--- src/rtl/job_pkg.sv ---
// ============================================================================
//  job_pkg : shared job channel mode type and helpers
//  Revision: 1.0
// ============================================================================
`default_nettype none

package job_pkg;

   typedef enum logic [1:0] {
      MODE_IDLE  = 2'd0,
      MODE_START = 2'd1,
      MODE_RUN   = 2'd2,
      MODE_DONE  = 2'd3
   } mode_t;

   function automatic logic is_active(input mode_t m);
      return (m == MODE_START) || (m == MODE_RUN);
   endfunction

endpackage

`default_nettype wire

--- src/rtl/job_chan.sv ---
// ============================================================================
//  job_chan : single job channel, IDLE -> START -> RUN -> DONE with run counter
//  Revision: 1.0
// ============================================================================
`default_nettype none

module job_chan
   import job_pkg::*;
#(
   parameter int CW = 8
) (
   input  logic          clk,
   input  logic          rst,
   input  logic          start,
   input  logic [CW-1:0] len,
   input  logic          ack,
   input  logic          abort,
   output mode_t         mode
);

   mode_t         r_mode;
   mode_t         w_mode_nxt;
   logic [CW-1:0] r_cnt;
   logic [CW-1:0] w_cnt_nxt;

   always_comb begin
      w_mode_nxt = r_mode;
      w_cnt_nxt  = r_cnt;
      case (r_mode)
         MODE_IDLE: begin
            if (start) begin
               w_mode_nxt = MODE_START;
               w_cnt_nxt  = len;
            end
         end
         MODE_START: begin
            if (abort) begin
               w_mode_nxt = MODE_IDLE;
               w_cnt_nxt  = '0;
            end else if (r_cnt == '0) begin
               w_mode_nxt = MODE_DONE;
            end else begin
               w_mode_nxt = MODE_RUN;
            end
         end
         MODE_RUN: begin
            // The counter still holds len on the first RUN cycle, so RUN spans len cycles.
            if (abort) begin
               w_mode_nxt = MODE_IDLE;
               w_cnt_nxt  = '0;
            end else begin
               w_cnt_nxt = r_cnt - CW'(1);
               if (r_cnt == CW'(1)) begin
                  w_mode_nxt = MODE_DONE;
               end
            end
         end
         MODE_DONE: begin
            if (ack) begin
               w_mode_nxt = MODE_IDLE;
            end
         end
         default: begin
            w_mode_nxt = MODE_IDLE;
            w_cnt_nxt  = '0;
         end
      endcase
   end

   always_ff @(posedge clk) begin
      if (rst) begin
         r_mode <= MODE_IDLE;
         r_cnt  <= '0;
      end else begin
         r_mode <= w_mode_nxt;
         r_cnt  <= w_cnt_nxt;
      end
   end

   assign mode = r_mode;

endmodule

`default_nettype wire

--- src/rtl/job_mode_ctrl.sv ---
// ============================================================================
//  job_mode_ctrl : NCH independent job channels with busy/active reduction
//  Optional saturating done_cnt output enabled by JOB_CTRL_DONECNT_EN.
//  Revision: 1.0
// ============================================================================
`default_nettype none

module job_mode_ctrl
   import job_pkg::*;
#(
   parameter int NCH = 4,
   parameter int CW  = 8
) (
   input  logic                       clk,
   input  logic                       rst,
   input  logic [NCH-1:0]             start,
   input  logic [NCH*CW-1:0]          len,
   input  logic [NCH-1:0]             ack,
   input  logic [NCH-1:0]             abort,
   output mode_t [NCH-1:0]            mode,
   output logic                       busy,
`ifdef JOB_CTRL_DONECNT_EN
   output logic [$clog2(NCH+1)-1:0]   active_cnt,
   output logic [CW-1:0]              done_cnt
`else
   output logic [$clog2(NCH+1)-1:0]   active_cnt
`endif
);

   localparam int AW = $clog2(NCH + 1);

   genvar gi;
   generate
      for (gi = 0; gi < NCH; gi++) begin : g_chan
         job_chan #(
            .CW (CW)
         ) u_chan (
            .clk   (clk),
            .rst   (rst),
            .start (start[gi]),
            .len   (len[gi*CW +: CW]),
            .ack   (ack[gi]),
            .abort (abort[gi]),
            .mode  (mode[gi])
         );
      end
   endgenerate

   logic [AW-1:0] w_active;

   always_comb begin
      w_active = '0;
      for (int i = 0; i < NCH; i++) begin
         if (is_active(mode[i])) begin
            w_active = w_active + AW'(1);
         end
      end
   end

   assign active_cnt = w_active;
   assign busy       = (w_active != '0);

`ifdef JOB_CTRL_DONECNT_EN
   localparam int SW = CW + AW;

   logic [NCH-1:0] r_was_done;
   logic [CW-1:0]  r_done_cnt;
   logic [AW-1:0]  w_new_done;
   logic [SW-1:0]  w_sum;

   // A DONE entry is counted on the edge after it first shows on mode.
   always_comb begin
      w_new_done = '0;
      for (int i = 0; i < NCH; i++) begin
         if ((mode[i] == MODE_DONE) && !r_was_done[i]) begin
            w_new_done = w_new_done + AW'(1);
         end
      end
      w_sum = SW'(r_done_cnt) + SW'(w_new_done);
   end

   always_ff @(posedge clk) begin
      if (rst) begin
         r_was_done <= '0;
         r_done_cnt <= '0;
      end else begin
         for (int i = 0; i < NCH; i++) begin
            r_was_done[i] <= (mode[i] == MODE_DONE);
         end
         if (w_sum > {{AW{1'b0}}, {CW{1'b1}}}) begin
            r_done_cnt <= {CW{1'b1}};
         end else begin
            r_done_cnt <= w_sum[CW-1:0];
         end
      end
   end

   assign done_cnt = r_done_cnt;
`endif

endmodule

`default_nettype wire

--- config.mk ---
export PLATFORM = ihp-sg13g2
export DESIGN_NAME = job_mode_ctrl
export DESIGN_NICKNAME = d
export VERILOG_FILES = /design/src/rtl/job_pkg.sv /design/src/rtl/job_chan.sv /design/src/rtl/job_mode_ctrl.sv
export SDC_FILE = /design/constraint.sdc
export NUM_CORES = 1
export LEC_CHECK = 0
export BUFFER_PORTS_ARGS = -buffer_cell sg13g2_buf_4
export CORE_UTILIZATION = 53
export CTS_CLUSTER_SIZE = 5
export DETAILED_ROUTE_END_ITERATION = 7
export PLACE_DENSITY = 0.79
export SLEW_MARGIN = 25
export SYNTH_ARGS = -nofsm -noshare
export SYNTH_HDL_FRONTEND = slang
export SYNTH_HIERARCHICAL = 1
export SYNTH_SLANG_ARGS = --single-unit
--- constraint.sdc ---
create_clock -name clk -period 0.85 [get_ports clk]
set_input_delay 0 -clock clk [delete_from_list [all_inputs] [get_ports clk]]
set_output_delay 0 -clock clk [all_outputs]
set_load 0.02 [all_outputs]
==> out/summary.txt, run 1 <==
Status -> finished, violations left
Violated checks -> negative setup slack
Tapcell Cnt -> 0
Pre-CTS setup slack -> -0.1084 ns
Synth cell types -> 30
DP Area -> 7573 um2
Worst-Skew Late Latency -> 0.24 ns
Largest family of logic cells by synthesized area -> simple AND/OR/NAND/NOR gates
Fmax -> 820.0 MHz
Die area -> 19350 um2
PortBufs -> 57
Io pins -> 58
Area Growth Syn to Fin -> 56.57%
Max-fanout violation count -> 0
CTS Buffer Depth -> 2
Final Cell Area -> 8994 um2
First-pass DRT Iterations -> 5
CP startpoint kind -> flip-flop
Crit path cell chain -> buf_8 -> xnor2_1 -> xnor2_1 -> xnor2_1 -> buf_4
Vias/cell -> 6.162
Compound-Gate Fraction of Synth Area -> 21.03%
Area contributors post-synth -> dfrbpq_1 34%, a21oi_1 7.7%, o21ai_1 7.7%
Core ar. -> 10580 um2
Fin nets -> 708
CTS buffer count -> 9
Ant diodes -> 0
#FFs+latches synth -> 40
Maxcap violations -> 0
Max VDD drop -> 14.48 mV
Reg clk slew, reported paths -> 0.04 ns
Worst EP arrival -> 1.22 ns
Worst slew margin -> 89.34%
XOR/XNOR share of the synthesized area -> 3.032%
CP Class -> reg2out
Multi-input logic area -> 3603 um2
Yosys Warn Count -> 7
Worst-Margin Slew -> 0.2672 ns
Mux share of post-synthesis cell area -> 1.263%
Final setup fails -> 43
Dpl cells -> 596
Clock Skews -> 0.01014 ns
Unrepaired setup endpoints after global routing -> yes
Tot GR Track Use -> 10.41%
Gate Count Post-Synth -> 407
Final Wtd Congestion -> 0.4925
Routed WL -> 16.14 mm
FP Rows -> 27
Die height -> 139.1 um
Hold Path Class -> in2reg
Non-Filler Instances -> 666
Setup crit end kind -> output pin
Fraction of layout instances using a drive strength above 1 -> 33.03%
WHS -> 0.03487 ns
CP dominant cell by count -> xnor2_1
Commonest register cell after synthesis -> dfrbpq_1
Min cycle time layout -> 1.220 ns
Detail Route Antenna Nets -> 0
Vias in the first global route -> 3771
Fin. max-slew vios -> 0
Synth cell count leaders -> 49 x a21oi_1, 49 x o21ai_1, 40 x dfrbpq_1
Final Hold Fails -> 0
Number of fill cells -> 375
Initial antenna violation count -> 0
Maximum fanout along the worst path -> 4
Clock Sinks -> 40
DRC viols -> 0
Syn avg cell area -> 14.11 um2
Fin util -> 85.00%
Simple-Gate Fraction of Synth Area -> 33.10%
Die width -> 139.1 um
Slowest CP cell -> xnor2_1
Initial Util -> 54.29%
Synthesized cell area -> 5744 um2
Setup TNS -> -6.847 ns
Drt wl/cell -> 24.24 um
Via count -> 4104
Initial drt markers -> 331
Fin worst setup slack -> -0.3696 ns
Max incr delay on CP -> 0.22 ns
Total grt overflow -> 0
P_leak -> 187.7 nW
PwrDens -> 721.0 nW/um2
R2R setup slack -> -0.20 ns
Crit share post-route -> 143.5%
Largest net degree at the start of global routing -> 9
Worst endpoint required time -> 0.85 ns
H-tree depth -> 3
Detailed Place HPWL -> 10.39 mm
Top-area cell type share of the netlist area -> 34.11%
Register area share after synthesis -> 34.11%
FF/Latch Area -> 1998 um2
First-pass GRT wire length -> 23.33 mm
Root Buffer -> buf_4
Area leader, netlist -> dfrbpq_1
CTS tree -> built
Pwr Total -> 6.485 mW
==> state kept, by name, summed over array words and instances (netlist names) <==
name	count
g_chan.u_chan/r_cnt	32
g_chan.u_chan/mode	8
==> report_power, final <==
part / switching, mW / total (mW) / internal, mW
logic: 1.27 / 2.54 / 1.27
registers: 0.123 / 2.96 / 2.84
clock network: 0.513 / 0.982 / 0.469
total: 1.90 / 6.49 / 4.58
==> worst max-delay path: cells and delay by family, from the launching register on <==
family	cells	cell delay, ns
flip-flops	1	0.20
XOR/XNOR	3	0.57
buffers and inverters	2	0.21
==> per-layer routing <==
layer / vias up / track usage, % / wire [um]
Metal1: 1981 / - / -
Metal4: 13 / 0.8442 / 1419
Metal5: - / 0 / 54
Metal3: 239 / 14.56 / 6407
Metal2: 1871 / 28.05 / 8259
==> final timing paths <==
| kind | start | end | depth (start not counted) |
|---|---|---|---|
| worst max-delay path | g_chan[3].u_chan/mode[1] | active_cnt[0] | 5 |
| worst min-delay path | len[8] | g_chan[1].u_chan/r_cnt[0] | 3 |
| worst max register to register | g_chan[3].u_chan/mode[1] | g_chan[3].u_chan/r_cnt[2] | 7 |
| worst min register to register | g_chan[0].u_chan/r_cnt[6] | g_chan[0].u_chan/r_cnt[6] | 2 |
==> final cells by class <==
type,count,share of cell area [%]
timing repair buffer,228,31.35
sequential,40,22.21
inverter,20,1.210
multi-input combinational,323,40.06
clock buffer,15,1.937
tie,40,3.228
==> timing repair <==
item	CTS	global route
pin swaps	37	53
setup buffers	27	21
endpoints found under the setup margin	39	48
endpoints found under the hold margin	11	1
hold buffers	11	1
gates resized for setup	33	74
gates cloned	0	0
==> cells by family after synthesis <==
kind of cell / count (synthesis)
simple gates: 185
other cells: 4
flops: 40
buf+inv: 40
xor+xnor: 12
mux: 4
compound gates: 122
==> placed cells by master (no fill, tap or decap), types with 19 or more instances in the layout <==
cell	n
a21oi_1	34
a21oi_2	19
buf_1	98
buf_2	31
buf_4	71
buf_8	29
dfrbpq_1	19
dfrbpq_2	21
inv_1	20
nor2_1	24
nor3_1	32
nor4_2	19
o21ai_1	49
tiehi	40
Note: power is estimated with default switching activity, not from simulation.
==> inputs of run 2 (changes only) <==
- CORE_UTILIZATION: 53 -> 51
- PLACE_DENSITY: 0.79 -> 0.78
- SYNTH_HIERARCHICAL: 1 -> default
==> out/summary.txt, run 2 <==
DP Area -> 6684 um2 (was 7573 um2)
Final Hold Fails -> 0 (unchanged)
PortBufs -> 57 (unchanged)
Max incr delay on CP -> 0.20 ns (was 0.22 ns)
PwrDens -> 749.8 nW/um2 (was 721.0 nW/um2)
Register area share after synthesis -> 40.14% (was 34.11%)
Worst-Skew Late Latency -> 0.23 ns (was 0.24 ns)
Violated checks -> negative setup slack (unchanged)
Area Growth Syn to Fin -> 61.58% (was 56.57%)
Final Wtd Congestion -> 0.4934 (was 0.4925)
Die area -> 17650 um2 (was 19350 um2)
Worst endpoint required time -> 0.85 ns (about the same)
Top-area cell type share of the netlist area -> 40.14% (was 34.11%)
Die height -> 132.8 um (was 139.1 um)
Reg clk slew, reported paths -> 0.05 ns (was 0.04 ns)
Max reg flops -> 32 (unchanged)
Largest net degree at the start of global routing -> 9 (unchanged)
H-tree depth -> 3 (unchanged)
Sw Pwr -> 1.595 mW (was 1.905 mW)
Core ar. -> 9208 um2 (was 10580 um2)
Initial drt markers -> 302 (was 331)
Detailed Place HPWL -> 8.780 mm (was 10.39 mm)
CP dominant cell by count -> buf_2 (was xnor2_1)
Tot GR Track Use -> 9.930% (was 10.41%)
Fin nets -> 642 (was 708)
Fin. max-slew vios -> 0 (unchanged)
First-pass DRT Iterations -> 4 (was 5)
Clock Skews -> 0.006895 ns (was 0.01014 ns)
Syn avg cell area -> 14.32 um2 (was 14.11 um2)
#FFs+latches synth -> 40 (unchanged)
R2R setup slack -> -0.27 ns (was -0.20 ns)
Vias/cell -> 5.663 (was 6.162)
Clock Sinks -> 40 (unchanged)
Total grt overflow -> 0 (unchanged)
Hold Path Class -> in2reg (unchanged)
Area contributors post-synth -> dfrbpq_1 40%, o21ai_1 10%, a22oi_1 5.6% (was dfrbpq_1 34%, a21oi_1 7.7%, o21ai_1 7.7%)
Maxcap violations -> 0 (unchanged)
Via count -> 3398 (was 4104)
CP startpoint kind -> flip-flop (unchanged)
Max-fanout violation count -> 0 (unchanged)
Setup crit end kind -> output pin (unchanged)
Biggest register -> g_chan.u_chan.r_cnt (was g_chan.u_chan/r_cnt)
P_leak -> 159.8 nW (was 187.7 nW)
Fmax -> 875.1 MHz (was 820.0 MHz)
Synth cell types -> 35 (was 30)
Unrepaired setup endpoints after global routing -> yes (unchanged)
Tapcell Cnt -> 0 (unchanged)
Worst EP arrival -> 1.14 ns (was 1.22 ns)
Area leader, netlist -> dfrbpq_1 (unchanged)
Min cycle time layout -> 1.143 ns (was 1.220 ns)
FP Rows -> 25 (was 27)
CTS tree -> built (unchanged)
Max VDD drop -> 8.460 mV (was 14.48 mV)
Final Cell Area -> 7889 um2 (was 8994 um2)
Int Power -> 4.320 mW (was 4.580 mW)
Drt wl/cell -> 21.84 um (was 24.24 um)
CTS buffer count -> 9 (unchanged)
Sequential share of power -> 49.0% (was 45.7%)
WHS -> 0.02520 ns (was 0.03487 ns)
DRC viols -> 0 (unchanged)
Crit share post-route -> 134.4% (was 143.5%)
Initial Util -> 53.02% (was 54.29%)
Pwr Total -> 5.915 mW (was 6.485 mW)
Synthesized cell area -> 4883 um2 (was 5744 um2)
First-pass GRT wire length -> 20.17 mm (was 23.33 mm)
Status -> finished, violations left (unchanged)
CP Class -> reg2out (unchanged)
Commonest non-fill, non-tap cells in the layout -> 99 x buf_1, 72 x buf_4, 55 x o21ai_1 (was 98 x buf_1, 71 x buf_4, 49 x o21ai_1)
Crit path cell chain -> xnor2_1 -> buf_2 -> buf_2 -> nor4_2 -> a221oi_1 -> buf_4 (was buf_8 -> xnor2_1 -> xnor2_1 -> xnor2_1 -> buf_4)
Pre-CTS setup slack -> -0.1440 ns (was -0.1084 ns)
Slowest CP cell -> dfrbpq_2 (was xnor2_1)
Io pins -> 58 (unchanged)
Yosys Warn Count -> 1 (was 7)
Detail Route Antenna Nets -> 0 (unchanged)
Logic pwr share -> 35.1% (was 39.2%)
Commonest register cell after synthesis -> dfrbpq_1 (unchanged)
Commonest non-fill, non-tap cell in the layout -> buf_1 (unchanged)
Vias in the first global route -> 3325 (was 3771)
Worst-Margin Slew -> 0.2072 ns (was 0.2672 ns)
Fin worst setup slack -> -0.2928 ns (was -0.3696 ns)
Worst slew margin -> 91.74% (was 89.34%)
Fraction of layout instances using a drive strength above 1 -> 30.17% (was 33.03%)
Final setup fails -> 43 (unchanged)
Maximum fanout along the worst path -> 4 (unchanged)
Clock share of power -> 15.9% (was 15.1%)
Sw frac -> 26.97% (was 29.37%)
Die width -> 132.8 um (was 139.1 um)
Most frequent cell after synthesis -> o21ai_1
Initial antenna violation count -> 0 (unchanged)
Synth cell count leaders -> 55 x o21ai_1, 40 x dfrbpq_1, 31 x nor2_1 (was 49 x a21oi_1, 49 x o21ai_1, 40 x dfrbpq_1)
Routed WL -> 13.10 mm (was 16.14 mm)
CTS Buffer Depth -> 2 (unchanged)
Root Buffer -> buf_4 (unchanged)
Ant diodes -> 0 (unchanged)
Gate Count Post-Synth -> 341 (was 407)
run 2: power by group through the flow:
stage	Combinational, mW	Sequential (mW)	Clock [mW]
after floorplan	0.963	2.97	0
after CTS	1.91	2.90	0.962
after global placement	1.63	2.93	0
after detailed placement	1.68	2.94	0
after global routing	2.24	2.91	1.05
final	2.07	2.90	0.941
run 2: metrics by stage:
stage	setup TNS [ns]	instances	util (%)
2_1_floorplan	-1.417	380	-
3_3_place_gp	-1.957	524	72.59
3_5_place_dp	-2.907	524	72.59
4_1_cts	-6.198	584	82.94
5_1_grt	-11.08	600	85.67
6_report	-8.315	600	85.67
run 2: cells by family after synthesis:
group,synth area share [%]
simple gates,27.88
compound gates,23.17
flops,40.14
buf+inv,5.538
xor+xnor,2.379
mux,0.7434
other cells,0.1487
run 2: routing by layer:
| layer | vias to the layer above | wire (um) | track usage (%) |
|---|---|---|---|
| Metal1 | 1737 | - | - |
| Metal2 | 1523 | 7221 | 28.06 |
| Metal3 | 138 | 5154 | 13.46 |
| Metal4 | 0 | 727 | 0.08009 |
| Metal5 | - | 0 | 0 |
run 2: worst paths after layout:
path | from | end | cells past startpoint
max | g_chan[1].u_chan.mode[0] | active_cnt[1] | 6
min | len[22] | g_chan[2].u_chan.r_cnt[6] | 3
max reg2reg | g_chan[1].u_chan.mode[0] | g_chan[1].u_chan.r_cnt[6] | 7
min reg2reg | g_chan[1].u_chan.r_cnt[7] | g_chan[1].u_chan.r_cnt[7] | 2
run 2: worst max-delay path: cells and delay by family, from the launching register on:
kind | cells | cell delay, ns
and+or+nand+nor | 1 | 0.17
AOI/OAI and AO/OA | 1 | 0.09
xor gates and xnor gates | 1 | 0.15
DFF | 1 | 0.20
buffers and inverters | 3 | 0.31
run 2: layout make-up:
type	instances	area (um2)
clock buffers	15	174.2
fillers	314	1319
inverters	11	59.88
multi-input cells	270	2827
flip-flops and latches	40	1976
tie cells	40	290.3
repair buffers	224	2562
run 2: what timing repair did:
action                                 CTS  global route
hold buffers                            18             1
setup buffers                           29            22
setup endpoints to repair               41            45
gates resized for setup                 53            28
endpoints found under the hold margin   19             1
gates cloned                             0             0
pin swaps                               43            37
